==> src/rtl/control_unit.sv <==
// control_unit: multi-cycle FETCH/DECODE/EXEC instruction control unit.
// Accepts {op, x, y, z} instruction words over a valid/ready handshake and
// drives register selects, ALU op, immediate and the write strobe.
// Optional feature macro: CONTROL_FAULT_EN (invalid opcodes trap to FAULT and
// decoded mnemonics are printed in simulation). Undefined: invalid opcodes
// retire as nop and fault/fault_op are tied to 0.
module control_unit #(
  parameter int b        = 8,
  parameter int op_b     = 4,
  parameter int sel_b    = 4,
  parameter int alu_op_b = 3,
  parameter int cnt_b    = 16
) (
  input  logic                      clock,
  input  logic                      reset,
  input  logic                      instr_valid,
  input  logic [op_b+3*sel_b-1:0]   instr,
  output logic                      instr_ready,
  input  logic                      exec_stall,
  output logic [sel_b-1:0]          x_sel,
  output logic [sel_b-1:0]          y_sel,
  output logic [sel_b-1:0]          z_sel,
  output logic [b-1:0]              imm,
  output logic                      imm_sel,
  output logic [alu_op_b-1:0]       alu_op,
  output logic                      reg_we,
  output logic                      halted,
  output logic                      fault,
  output logic [op_b-1:0]           fault_op,
  output logic [cnt_b-1:0]          retired
);

  localparam int iw = op_b + 3*sel_b;

  typedef enum logic [2:0] {
    S_FETCH,
    S_DECODE,
    S_EXEC,
    S_HALT,
    S_FAULT
  } state_t;

  state_t state, next_state;

  logic [iw-1:0]        instr_q;
  logic [op_b-1:0]      f_op;
  logic [sel_b-1:0]     f_x, f_y, f_z;
  logic [2*sel_b-1:0]   f_yz;

  // Decoder results, registered into the select outputs on leaving DECODE
  logic                 load_sel;
  logic                 retire;
  logic [sel_b-1:0]     dec_y, dec_z;
  logic                 dec_imm_sel;
  logic [alu_op_b-1:0]  dec_alu;
`ifdef CONTROL_FAULT_EN
  logic                 enter_fault;
`endif

  assign f_op = instr_q[iw-1 -: op_b];
  assign f_x  = instr_q[3*sel_b-1 -: sel_b];
  assign f_y  = instr_q[2*sel_b-1 -: sel_b];
  assign f_z  = instr_q[sel_b-1:0];
  assign f_yz = instr_q[2*sel_b-1:0];

  assign instr_ready = (state == S_FETCH);
  assign reg_we      = (state == S_EXEC);
  assign halted      = (state == S_HALT);

  // State register
  always_ff @(posedge clock) begin
    if (reset) state <= S_FETCH;
    else       state <= next_state;
  end

  // Next-state logic and instruction decode
  always_comb begin
    next_state  = state;
    load_sel    = 1'b0;
    retire      = 1'b0;
    dec_y       = f_y;
    dec_z       = f_z;
    dec_imm_sel = 1'b0;
    dec_alu     = '0;
`ifdef CONTROL_FAULT_EN
    enter_fault = 1'b0;
`endif
    case (state)
      S_FETCH: begin
        if (instr_valid) next_state = S_DECODE;
      end
      S_DECODE: begin
        case (f_op)
          op_b'(0): begin retire = 1'b1; next_state = S_FETCH; end
          op_b'(1): begin retire = 1'b1; next_state = S_HALT; end
          op_b'(2): begin load_sel = 1'b1; dec_alu = alu_op_b'(2); dec_imm_sel = 1'b1; end
          op_b'(3): begin load_sel = 1'b1; dec_alu = alu_op_b'(2); dec_z = f_y; end
          op_b'(4): begin load_sel = 1'b1; dec_alu = alu_op_b'(0); end
          op_b'(5): begin load_sel = 1'b1; dec_alu = alu_op_b'(0); dec_y = f_x; dec_imm_sel = 1'b1; end
          op_b'(6): begin load_sel = 1'b1; dec_alu = alu_op_b'(1); end
          op_b'(7): begin load_sel = 1'b1; dec_alu = alu_op_b'(1); dec_y = f_x; dec_imm_sel = 1'b1; end
          op_b'(8): begin load_sel = 1'b1; dec_alu = alu_op_b'(3); end
          op_b'(9): begin load_sel = 1'b1; dec_alu = alu_op_b'(4); end
          op_b'(10): begin load_sel = 1'b1; dec_alu = alu_op_b'(5); end
          default: begin
`ifdef CONTROL_FAULT_EN
            enter_fault = 1'b1;
            next_state  = S_FAULT;
`else
            retire      = 1'b1;
            next_state  = S_FETCH;
`endif
          end
        endcase
        if (load_sel) next_state = S_EXEC;
      end
      S_EXEC: begin
        if (!exec_stall) begin
          retire     = 1'b1;
          next_state = S_FETCH;
        end
      end
      S_HALT:  next_state = S_HALT;
      S_FAULT: next_state = S_FAULT;
      default: next_state = S_FETCH;
    endcase
  end

  // Instruction capture, select/op registers and retired counter
  always_ff @(posedge clock) begin
    if (reset) begin
      instr_q <= '0;
      x_sel   <= '0;
      y_sel   <= '0;
      z_sel   <= '0;
      imm     <= '0;
      imm_sel <= 1'b0;
      alu_op  <= '0;
      retired <= '0;
    end else begin
      if (state == S_FETCH && instr_valid) instr_q <= instr;
      if (load_sel) begin
        x_sel   <= f_x;
        y_sel   <= dec_y;
        z_sel   <= dec_z;
        imm     <= b'(f_yz);
        imm_sel <= dec_imm_sel;
        alu_op  <= dec_alu;
      end
      if (retire) retired <= retired + cnt_b'(1);
    end
  end

`ifdef CONTROL_FAULT_EN
  assign fault = (state == S_FAULT);

  // Latch the offending opcode on entry to FAULT
  always_ff @(posedge clock) begin
    if (reset)            fault_op <= '0;
    else if (enter_fault) fault_op <= f_op;
  end

`ifndef SYNTHESIS
  // Trace each decoded opcode mnemonic
  always_ff @(posedge clock) begin
    if (!reset && state == S_DECODE) begin
      case (f_op)
        op_b'(0):  $display("control_unit: nop");
        op_b'(1):  $display("control_unit: halt");
        op_b'(2):  $display("control_unit: set");
        op_b'(3):  $display("control_unit: copy");
        op_b'(4):  $display("control_unit: addr");
        op_b'(5):  $display("control_unit: addv");
        op_b'(6):  $display("control_unit: subr");
        op_b'(7):  $display("control_unit: subv");
        op_b'(8):  $display("control_unit: and");
        op_b'(9):  $display("control_unit: or");
        op_b'(10): $display("control_unit: xor");
        default:   $display("control_unit: invalid opcode %0d", f_op);
      endcase
    end
  end
`endif
`else
  assign fault    = 1'b0;
  assign fault_op = '0;
`endif

endmodule

==> config.mk <==
export PLATFORM = asap7
export DESIGN_NAME = control_unit
export DESIGN_NICKNAME = d
export VERILOG_FILES = /design/src/rtl/control_unit.sv
export SDC_FILE = /design/constraint.sdc
export NUM_CORES = 1
export LEC_CHECK = 0
export BUFFER_PORTS_ARGS = -buffer_cell BUFx2_ASAP7_75t_R
export CAP_MARGIN = 20
export CORE_AREA = 0.8 0.8 14.4 14.6
export CORNER = WC
export DETAILED_ROUTE_END_ITERATION = 8
export DIE_AREA = 0 0 15.2 15.4
export PLACE_DENSITY = 0.41
export RECOVER_POWER = 25
export SYNTH_ARGS = -nofsm -noshare
export SYNTH_HDL_FRONTEND = slang
export SYNTH_SLANG_ARGS = --single-unit
==> constraint.sdc <==
# times in ps, capacitances in fF
create_clock -name clock -period 620 [get_ports clock]
set_clock_uncertainty 5 [all_clocks]
set_input_delay 62 -clock clock [delete_from_list [all_inputs] [get_ports clock]]
set_output_delay 62 -clock clock [all_outputs]
set_load 1 [all_outputs]
==> impl_results.md, run 1 <==
* Cell count after synthesis at 384
* Filler Cell Count at 901
* Starting Density at 0.243
* Final Max Slew Viols at 53
* YS warnings at 1
* Worst Max-Slew Pin Slew at 500 ps
* Row count at 51
* Crit. End Element: register
* Avg Vias per Cell at 6.30
* Delay-heaviest family, CP: compound AO/OA/AOI/OAI gates
* CP max FO at 23
* Pin count of the biggest net entering global routing at 53
* Setup tns final at 0 ps
* Max incr delay on CP at 113 ps
* CTS buffer count at 9
* WHS at 11.5 ps
* Post-CTS Setup Inserts at 0
* Clock sink count at 59
* Maximum level of the CTS H-tree at 3
* Crit path buffers/inverters at 0
* Final min period at 485 ps
* Routed WL at 995 um
* Antenna-violating nets left at 0
* Unrepaired setup endpoints after global routing: false
* Yosys reg bits at 59
* Wire length on M4 at 59 um
* Post-Syn Area per Cell at 0.118 um^2
* Total track usage at 0.0528
* Switching fraction of total power at 0.270
* Cell mode on critical path: OA21x2
* Initial DRC Count at 70
* Worst setup SP type: register
* Post-layout nets at 422
* Net Switching at 0.0674 mW
* Clk root buf: BUFx4
* Port Buffers at 62
* Hold path startpoint: instr[8]
* Worst hold path depth at 2
* Die Y at 15.4 um
* Clk buf depth at 2
* Failing checks: slew limit
* Outcome: complete, but fails checks
* Leakage at 640 nW
* RePlAce Congestion at 0.514
* Detailed-router iteration count before antenna repair at 3
* Fin. Hold Viols at 0
* DRC Markers at 0
* Comb power frac at 0.226
* Final setup vio count at 0
* Die X at 15.2 um
* Reg clk slew, reported paths at 34 ps
* Internal power at 0.181 mW
* WL M3 at 441 um
* Seq pwr share at 0.425
* CP max-delay cell: DFFHQNx1
* Via count at 3207
* Worst-skew pair later-pin latency at 91 ps
* Register area share after synthesis at 0.380
* Hold Crit Class: primary input to register
* Synthesized cell area at 45.3 um^2
* Hold endpoint: instr_q[8]
* Placed Cells incl. Taps at 493
* Max Cap Viol at 0
* Final HPWL DP at 704 um
* I/O Pins at 68
* Vias in the first global route at 2997
* Peak VDD IR at 0.823 mV
* RR Startpoint: instr_q[13]
* Clock share of power at 0.348
* Share of post-route cells with drive strength above 1 at 0.373
* Tcrit/Tclk final at 0.782
* Crit path cell chain: OA21x2 > OA21x2 > OAI21x1 > AND5x1 > OA21x2
* CTS tree: done
* CP Data Arrival Time at 550 ps
* Die Area at 234 um^2
* Global-route wire length before repair at 1530 um
* Slew HR at -0.563
* CTS hold repair buffers at 0
* PwrDens at 4920 nW/um^2
* # diodes at 0
* Cell variety after synth at 28
* M2 wire length at 443 um
* Avg WL per Cell at 1.95 um
* Crit Path Class: register to register
* Core area at 187 um^2
* Reg-to-reg critical path endpoint: retired[15]
* Area Overhead vs Synth at 11.9%
* Crit path required time at 685 ps
* Fmax achieved at 2060 MHz
* Non-filler cells, final at 509
* R2R depth at 5
* Post_cts resized at 0
* Reg2reg setup slack at 135 ps
* Global route total overflow at 0
## placed cells by master, fill, tap and decap left out
cell and n:
AND2x2 6, AND3x1 23, AND4x1 5, AND5x1 5, AO21x1 49, AO21x2 3
AO221x1 2, AO22x1 4, AO31x2 2, AOI21x1 2, AOI221x1 1, BUFx10 3
BUFx2 66, BUFx24 1, BUFx4 9, BUFx4f 1, DFFHQNx1 59, INVx1 63
INVx3 1, NAND2x1 8, NAND3x1 1, NOR2x1 13, OA211x2 35, OA21x2 15
OA31x2 4, OAI21x1 2, OR2x2 4, OR3x1 6, OR4x1 7, TIELOx1 5
XNOR2x2 2
## power groups by stage
| stage | clock [mW] | sequential [mW] | combinational (mW) |
|---|---|---|---|
| 6_report | 0.0869 | 0.106 | 0.0565 |
| 5_1_grt | 0.0912 | 0.106 | 0.0599 |
| 4_1_cts | 0.0884 | 0.106 | 0.0570 |
| 3_5_place_dp | 0 | 0.109 | 0.0566 |
| 3_3_place_gp | 0 | 0.109 | 0.0568 |
| 2_1_floorplan | 0 | 0.108 | 0.0555 |
## kinds of logic after synthesis
logic type	count (synthesis)	synth area share
compound gates	119	0.288
other cells	1	0.000965
flops	59	0.380
buf+inv	125	0.165
xor+xnor	2	0.00708
simple gates	78	0.159
## how the worst max path moves through the flow
| stage | start | endpoint | slack, ps | cells after the start |
|---|---|---|---|---|
| final | instr_q[13] | retired[15] | 135 | 5 |
| after global routing | instr_q[13] | retired[11] | 123 | 5 |
| after global placement | instr_q[13] | retired[15] | 143 | 5 |
| after detailed placement | instr_q[13] | retired[15] | 138 | 5 |
| after floorplan | instr_q[13] | retired[12] | 219 | 6 |
| after CTS | instr_q[13] | retired[15] | 138 | 5 |
## synth_stat cells, drive strengths merged
cell / n / area, um^2
AO31: 2 / 0.467
AND2: 6 / 0.525
AO221: 2 / 0.292
OA21: 15 / 1.53
AO22: 4 / 0.525
AO21: 52 / 4.59
NOR2: 13 / 1.14
OR2: 4 / 0.350
TIELO: 1 / 0.0437
AND4: 5 / 0.510
INV: 63 / 2.76
BUF: 62 / 4.74
OAI21: 2 / 0.233
OR4: 7 / 0.714
AND5: 5 / 0.583
AND3: 23 / 2.01
XNOR2: 2 / 0.321
AOI221: 1 / 0.204
NAND2: 8 / 0.700
AOI21: 2 / 0.233
NAND3: 1 / 0.160
DFFHQN: 59 / 17.2
OA211: 35 / 4.08
OR3: 6 / 0.525
OA31: 4 / 0.875
## state kept, by name, indices dropped and copies added (netlist names)
register,flops
alu_op,3
imm,8
imm_sel,1
instr_q,16
retired,16
state,3
x_sel,4
y_sel,4
z_sel,4
## stage by stage
stage          area, um^2  utilization  total power, mW  setup slack (ps)
2_1_floorplan        45.5            -            0.164               219
3_3_place_gp         48.5        0.260            0.166               143
3_5_place_dp         48.5        0.260            0.166               138
4_1_cts              50.7        0.272            0.251               138
5_1_grt              50.7        0.272            0.257               123
6_report             50.7        0.272            0.249               135
## final cells by class
type | count | area, um^2 | share of cell area
clock inverters | 1 | 0.0729 | 0.00144
inverters | 63 | 2.76 | 0.0544
flip-flops and latches | 59 | 17.2 | 0.339
tie cells | 5 | 0.219 | 0.00431
multi-input cells | 199 | 20.6 | 0.406
well taps | 102 | 2.97 | 0.0587
clock buffers | 15 | 2.16 | 0.0426
repair buffers | 65 | 4.74 | 0.0935
## per-layer routing
| metal | GRT usage | part of all wire | vias to the layer above |
|---|---|---|---|
| M1 | - | - | 1299 |
| M2 | 0.122 | 0.45 | 1720 |
| M3 | 0.0940 | 0.44 | 134 |
| M4 | 0.0194 | 0.059 | 54 |
| M5 | 0.0249 | 0.050 | 0 |
| M6 | 0 | 0 | 0 |
| M7 | 0 | 0 | - |
## worst reg2reg max path, stage by stage (launching register included)
cell and delay (ps):
DFFHQNx1 113, OA21x2 58, OA21x2 84, OAI21x1 91, AND5x1 80, OA21x2 33
Power figures use the tool's default switching activity.
==> run 2, diff against run 1 <==
Settings changed: PLACE_DENSITY 0.41 to 0.42.
Clock period 620 ps to 420 ps, I/O delays scaled along.
==> run 2 against run 1 <==
- the run now ends clean
- first-iteration DRC count is 11% lower
- non-clock buffer count is 38 higher
- highest routed layer unchanged
- worst setup slack worse by 120 ps
- critical path type is now register to primary output
- utilization is 1.3 points higher
- hold slack better by 5.9 ps
- largest cell class unchanged
- routed wire length is 1.1% higher
- die area stayed put
- sequential share of layout area is 1.5 points lower
- total power is 37% higher
- register-to-register slack worse by 110 ps
==> impl_results.md, run 2 (synthesis gave the netlist of run 1 again) <==
* Final min period at 400 ps
* Detailed-router iteration count before antenna repair at 3 (unchanged)
* Multi-input gate area at 20.6 um^2 (unchanged)
* Share of post-route cells with drive strength above 1 at 0.429 (was 0.373)
* Die Area at 234 um^2 (unchanged)
* R2R depth at 5 (unchanged)
* Wire length on M4 at 62 um (was 59 um)
* Leakage at 676 nW (was 640 nW)
* Fin. Hold Viols at 0 (unchanged)
* Crit. End Element: primary output (was register)
* Highest metal used: M5 (unchanged)
* Reg2reg setup slack at 22 ps (was 135 ps)
* # diodes at 0 (unchanged)
* Area Overhead vs Synth at 17.1% (was 11.9%)
* Final Max Slew Viols at 0 (was 53)
* WHS at 17.3 ps (was 11.5 ps)
* Peak VDD IR at 1.15 mV (was 0.823 mV)
* Total track usage at 0.0531 (was 0.0528)
* Die Y at 15.4 um (unchanged)
* DRC Markers at 0 (unchanged)
* WL M3 at 458 um (was 441 um)
* CP Data Arrival Time at 353 ps (was 550 ps)
* Sequential Area at 17.2 um^2 (unchanged)
* Unrepaired setup endpoints after global routing: false (unchanged)
* Pin count of the biggest net entering global routing at 28 (was 53)
* Avg WL per Cell at 1.84 um (was 1.95 um)
* Worst Max-Slew Pin Slew at 149 ps (was 500 ps)
* M2 wire length at 438 um (was 443 um)
* RePlAce Congestion at 0.537 (was 0.514)
* Row count at 51 (unchanged)
* Worst setup SP type: register (unchanged)
* Antenna-violating nets left at 0 (unchanged)
* Worst hold path depth at 3 (was 2)
* Starting Density at 0.243 (unchanged)
* Fmax achieved at 2500 MHz
* Reg-to-reg critical path endpoint: retired[6] (was retired[15])
* Hold path startpoint: exec_stall (was instr[8])
* Via count at 3306 (was 3207)
* Global route total overflow at 0 (unchanged)
* Hold endpoint: state[0] (was instr_q[8])
* Commonest non-fill, non-tap cells in the layout: BUFx2 (97), INVx1 (62), DFFHQNx1 (59) (was BUFx2 (66), INVx1 (63), DFFHQNx1 (59))
* RR Startpoint: retired[3] (was instr_q[13])
* Die X at 15.2 um (unchanged)
* Commonest non-fill, non-tap cell in the layout: BUFx2 (unchanged)
* Core area at 187 um^2 (unchanged)
* Filler Cell Count at 914 (was 901)
* Clk buf depth at 2 (unchanged)
* Maximum level of the CTS H-tree at 3 (unchanged)
* Post-layout nets at 460 (was 422)
* Overall power at 0.341 mW (was 0.249 mW)
* Final setup vio count at 0 (unchanged)
* Setup tns final at 0 ps (unchanged)
* Tcrit/Tclk final at 0.953
* CTS buffer count at 9 (unchanged)
* I/O Pins at 68 (unchanged)
* Hold Crit Class: primary input to register (unchanged)
* Avg Vias per Cell at 6.04 (was 6.30)
* PwrDens at 6420 nW/um^2 (was 4920 nW/um^2)
* Clock sink count at 59 (unchanged)
* CP max FO at 13 (was 23)
* Clk root buf: BUFx4 (unchanged)
* Biggest regs: instr_q: 16 flops, retired: 16 flops, imm: 8 flops (unchanged)
* Crit Path Class: register to primary output (was register to register)
* Crit path required time at 373 ps (was 685 ps)
* Initial DRC Count at 62 (was 70)
* Final HPWL DP at 753 um (was 704 um)
* Finished Core Util at 0.284 (was 0.272)
* Fin worst setup slack at 19.6 ps (was 135 ps)
* Vias in the first global route at 3177 (was 2997)
* CTS tree: done (unchanged)
* Worst-skew pair later-pin latency at 90 ps (was 91 ps)
* Global-route wire length before repair at 1550 um (was 1530 um)
* Port Buffers at 62 (unchanged)
* Max Cap Viol at 0 (unchanged)
* Place WS at 24.7 ps (was 138 ps)
* Reg clk slew, reported paths at 31 ps (was 34 ps)
* Routed WL at 1010 um (was 995 um)
* Slew HR at 0.534 (was -0.563)
* Outcome: finished, final reports clean (was complete, but fails checks)
-- run 2: cell types whose count changed in the layout (fill, tap and decap cells not counted) --
| cell | change |
|---|---|
| BUFx2 | +31 |
| BUFx10 | -3 |
| BUFx3 | +3 |
| BUFx4f | +3 |
| BUFx5 | +2 |
| BUFx24 | -1 |
| BUFx6f | +1 |
| INVx1 | -1 |
| INVx2 | +1 |
| INVx3 | +1 |
| INVx5 | +1 |
-- run 2: worst max-delay path, cell delays in order (launching register included) --
cell	delay (ps)
DFFHQNx1	83
BUFx3	42
AND3x1	54
BUFx4f	47
BUFx2	37
-- run 2: through the flow --
stage | std cells | area [um^2]
global placement | 514 | 50.2
finish | 547 | 53.1
global route | 547 | 53.1
detailed placement | 514 | 50.2
floorplan | 388 | 45.5
CTS | 547 | 53.0
-- run 2: cell type report --
class / count / area share
Inverter: 63 / 0.0522
Clock inverter: 3 / 0.00467
Tie cell: 5 / 0.00412
Multi-Input combinational cell: 199 / 0.388
Tap cell: 102 / 0.0560
Clock buffer: 13 / 0.0253
Sequential cell: 59 / 0.324
Timing Repair Buffer: 103 / 0.146
-- run 2: worst max-delay path by stage --
stage                startpoint           to  slack, ps
finish                 state[1]  instr_ready         20
global route           state[1]  instr_ready        0.9
floorplan           instr_q[13]  retired[12]         19
global placement     retired[3]  retired[12]         27
CTS                    state[1]  instr_ready          3
detailed placement   retired[3]  retired[12]         25
-- run 2: routing by layer --
metal	vias up	global-route usage
M1	1375	-
M2	1737	0.125
M3	144	0.0964
M4	50	0.0162
M5	0	0.0237
M6	0	0
M7	-	0
-- run 2: repair_timing --
item | in CTS | in global routing
setup endpoints to repair | 1 | 1
hold endpoints to repair | 16 | 0
hold buffers | 16 | 0
gates cloned | 0 | 0
gates resized for setup | 1 | 2
setup buffers | 1 | 0
-- run 2: power by group --
part	leakage (nW)	internal, mW	switching (mW)
combinational	494	0.0462	0.0458
sequential	156	0.150	0.00467
clock	25.3	0.0447	0.0492
==> run 3, diff against run 2 <==
Settings changed: CORE_AREA 0.8 0.8 14.4 14.6 to 0.8 0.8 15.1 13.9, CTS_BUF_LIST set to BUFx2_ASAP7_75t_R, DIE_AREA 0 0 15.2 15.4 to 0 0 15.9 14.7.
==> run 3 against run 2 <==
- fmax down 2.0%
- die area shrank 0.15%
- via count up 7.3%
- largest cell class unchanged
==> impl_results.md, run 3 (synthesis gave the netlist of run 1 again) <==
* Final setup vio count at 0 (unchanged)
* Global-route wire length before repair at 1640 um (was 1550 um)
* Die Area at 234 um^2 (about the same)
* Clk root buf: BUFx2 (was BUFx4)
* CP Data Arrival Time at 480 ps (was 353 ps)
* # diodes at 0 (unchanged)
* Delay-heaviest family, CP: simple AND/OR/NAND/NOR gates (was buffers and inverters)
* RePlAce Congestion at 0.535 (was 0.537)
* Row count at 48 (was 51)
* Avg Vias per Cell at 6.32 (was 6.04)
* Fmax achieved at 2450 MHz (was 2500 MHz)
* Hold Crit Class: primary input to register (unchanged)
* Pin count of the biggest net entering global routing at 27 (was 28)
* Commonest non-fill, non-tap cell in the layout: BUFx2 (unchanged)
* Die Y at 14.7 um (was 15.4 um)
* Routed WL at 1080 um (was 1010 um)
* Slew HR at 0.550 (was 0.534)
* Detailed-router iteration count before antenna repair at 5 (was 3)
* Commonest non-fill, non-tap cells in the layout: BUFx2 (124), INVx1 (62), DFFHQNx1 (59) (was BUFx2 (97), INVx1 (62), DFFHQNx1 (59))
* Via count at 3546 (was 3306)
* Initial DRC Count at 74 (was 62)
* Cell mode on critical path: OR4x1
* Finished Core Util at 0.293 (was 0.284)
* Crit path cell chain: OR4x1 > OR4x1 > OAI21x1 > AND5x1 > AO21x2 (was BUFx3 > AND3x1 > BUFx4f > BUFx2)
* WHS at 11.4 ps (was 17.3 ps)
* Global route total overflow at 0 (unchanged)
* Total track usage at 0.0577 (was 0.0531)
* Maximum level of the CTS H-tree at 3 (unchanged)
* Crit path required time at 492 ps (was 373 ps)
* Port Buffers at 62 (unchanged)
* Seq pwr share at 0.468 (was 0.453)
* Outcome: finished, final reports clean (unchanged)
* Reg clk slew, reported paths at 54 ps (was 31 ps)
* Unrepaired setup endpoints after global routing: true (was false)
* CTS buffer count at 9 (unchanged)
* CP max-delay cell: DFFHQNx1 (unchanged)
* Die X at 15.9 um (was 15.2 um)
* Peak VDD IR at 1.37 mV (was 1.15 mV)
* Post-layout nets at 480 (was 460)
* Crit path buffers/inverters at 0 (was 3)
* I/O Pins at 68 (unchanged)
* Starting Density at 0.245 (was 0.243)
* Net Switching at 0.106 mW (was 0.0997 mW)
* Crit Path Class: register to register (was register to primary output)
* Antenna-violating nets left at 0 (unchanged)
* Core area at 185 um^2 (was 187 um^2)
* Crit. End Element: register (was primary output)
* Avg WL per Cell at 1.92 um (was 1.84 um)
* Switching fraction of total power at 0.324 (was 0.292)
* Final min period at 409 ps (was 400 ps)
* Clock sink count at 59 (unchanged)
* Worst-skew pair later-pin latency at 100 ps (was 90 ps)
* Worst setup SP type: register (unchanged)
* CTS tree: done (unchanged)
* Final HPWL DP at 779 um (was 753 um)
* Final Max Slew Viols at 0 (unchanged)
* Vias in the first global route at 3260 (was 3177)
* Internal power at 0.221 mW (was 0.241 mW)
* Leakage at 693 nW (was 676 nW)
* Tcrit/Tclk final at 0.973 (was 0.953)
* Area Overhead vs Synth at 19.5% (was 17.1%)
* CP max FO at 6 (was 13)
* Comb power frac at 0.299 (was 0.271)
* Clk buf depth at 2 (unchanged)
* Biggest regs: instr_q: 16 flops, retired: 16 flops, imm: 8 flops (unchanged)
* Worst Max-Slew Pin Slew at 144 ps (was 149 ps)
* DRC Markers at 0 (unchanged)
* Clock share of power at 0.233 (was 0.275)
* Share of post-route cells with drive strength above 1 at 0.454 (was 0.429)
* PwrDens at 6060 nW/um^2 (was 6420 nW/um^2)
* Max Cap Viol at 0 (unchanged)
* Fin. Hold Viols at 0 (unchanged)
* Max incr delay on CP at 98 ps (was 83 ps)
[run 3: cell types whose count changed in the layout (fill, tap and decap cells not counted)]
| cell | previous run | this run |
|---|---|---|
| BUFx2 | 97 | 124 |
| BUFx4 | 9 | 0 |
| BUFx4f | 4 | 0 |
| BUFx6f | 1 | 5 |
| BUFx5 | 2 | 0 |
| INVx2 | 1 | 3 |
| INVx4 | 0 | 2 |
[run 3: path summary, 6_finish.rpt]
| path | slack [ps] | cells past startpoint | startpoint | endpoint |
|---|---|---|---|---|
| hold reg to reg | 84 | 1 | imm_sel | imm_sel |
| setup / recovery | 11 | 5 | retired[1] | retired[6] |
| setup reg to reg | 11 | 5 | retired[1] | retired[6] |
| hold / removal | 11 | 3 | instr[15] | instr_q[15] |
[run 3: tightest hold or removal path, stage by stage]
cell     delay [ps]
BUFx2            23
BUFx2            27
OA211x2          46
[run 3: repair_timing]
action / in CTS / in global routing
hold endpoints to repair: 17 / 10
endpoints found under the setup margin: 2 / 1
gates resized for setup: 3 / 0
hold buffers: 23 / 10
setup buffers: 4 / 1
pin swaps: 1 / 3
[run 3: final cells by class]
cell class | instances | area, um^2
Clock inverter | 7 | 0.539
Fill cell | 905 | 131
Sequential cell | 59 | 17.2
Tap cell | 96 | 2.80
Multi-Input combinational cell | 199 | 20.6
Clock buffer | 9 | 0.656
Tie cell | 5 | 0.219
Timing Repair Buffer | 123 | 9.37
Inverter | 63 | 2.77
[run 3: power by group through the flow]
stage | logic (mW) | registers, mW | clock network (mW)
floorplan | 0.0817 | 0.160 | 0
global placement | 0.0916 | 0.160 | 0
detailed placement | 0.0915 | 0.160 | 0
CTS | 0.0977 | 0.154 | 0.0785
global route | 0.104 | 0.154 | 0.0831
finish | 0.0980 | 0.154 | 0.0765
[run 3: layer usage]
metal | part of all wire | track usage | vias up | wire, um
M1 | - | - | 1415 | -
M2 | 0.45 | 0.136 | 1911 | 482
M3 | 0.44 | 0.104 | 172 | 475
M4 | 0.070 | 0.0182 | 48 | 75
M5 | 0.040 | 0.0257 | 0 | 43
M6 | 0 | 0 | 0 | 0
M7 | 0 | 0 | - | 0
[run 3: metrics by stage]
stage	total power [mW]	setup slack (ps)	instance area, um^2	std cells	setup TNS (ps)
2_1_floorplan	0.241	19.1	45.5	388	0
6_report	0.328	11.3	54.1	561	0
5_1_grt	0.341	-2.00	54.1	561	-2.00
4_1_cts	0.330	7.24	53.3	550	0
3_3_place_gp	0.251	10.2	50.0	507	0
3_5_place_dp	0.251	6.84	50.0	507	0
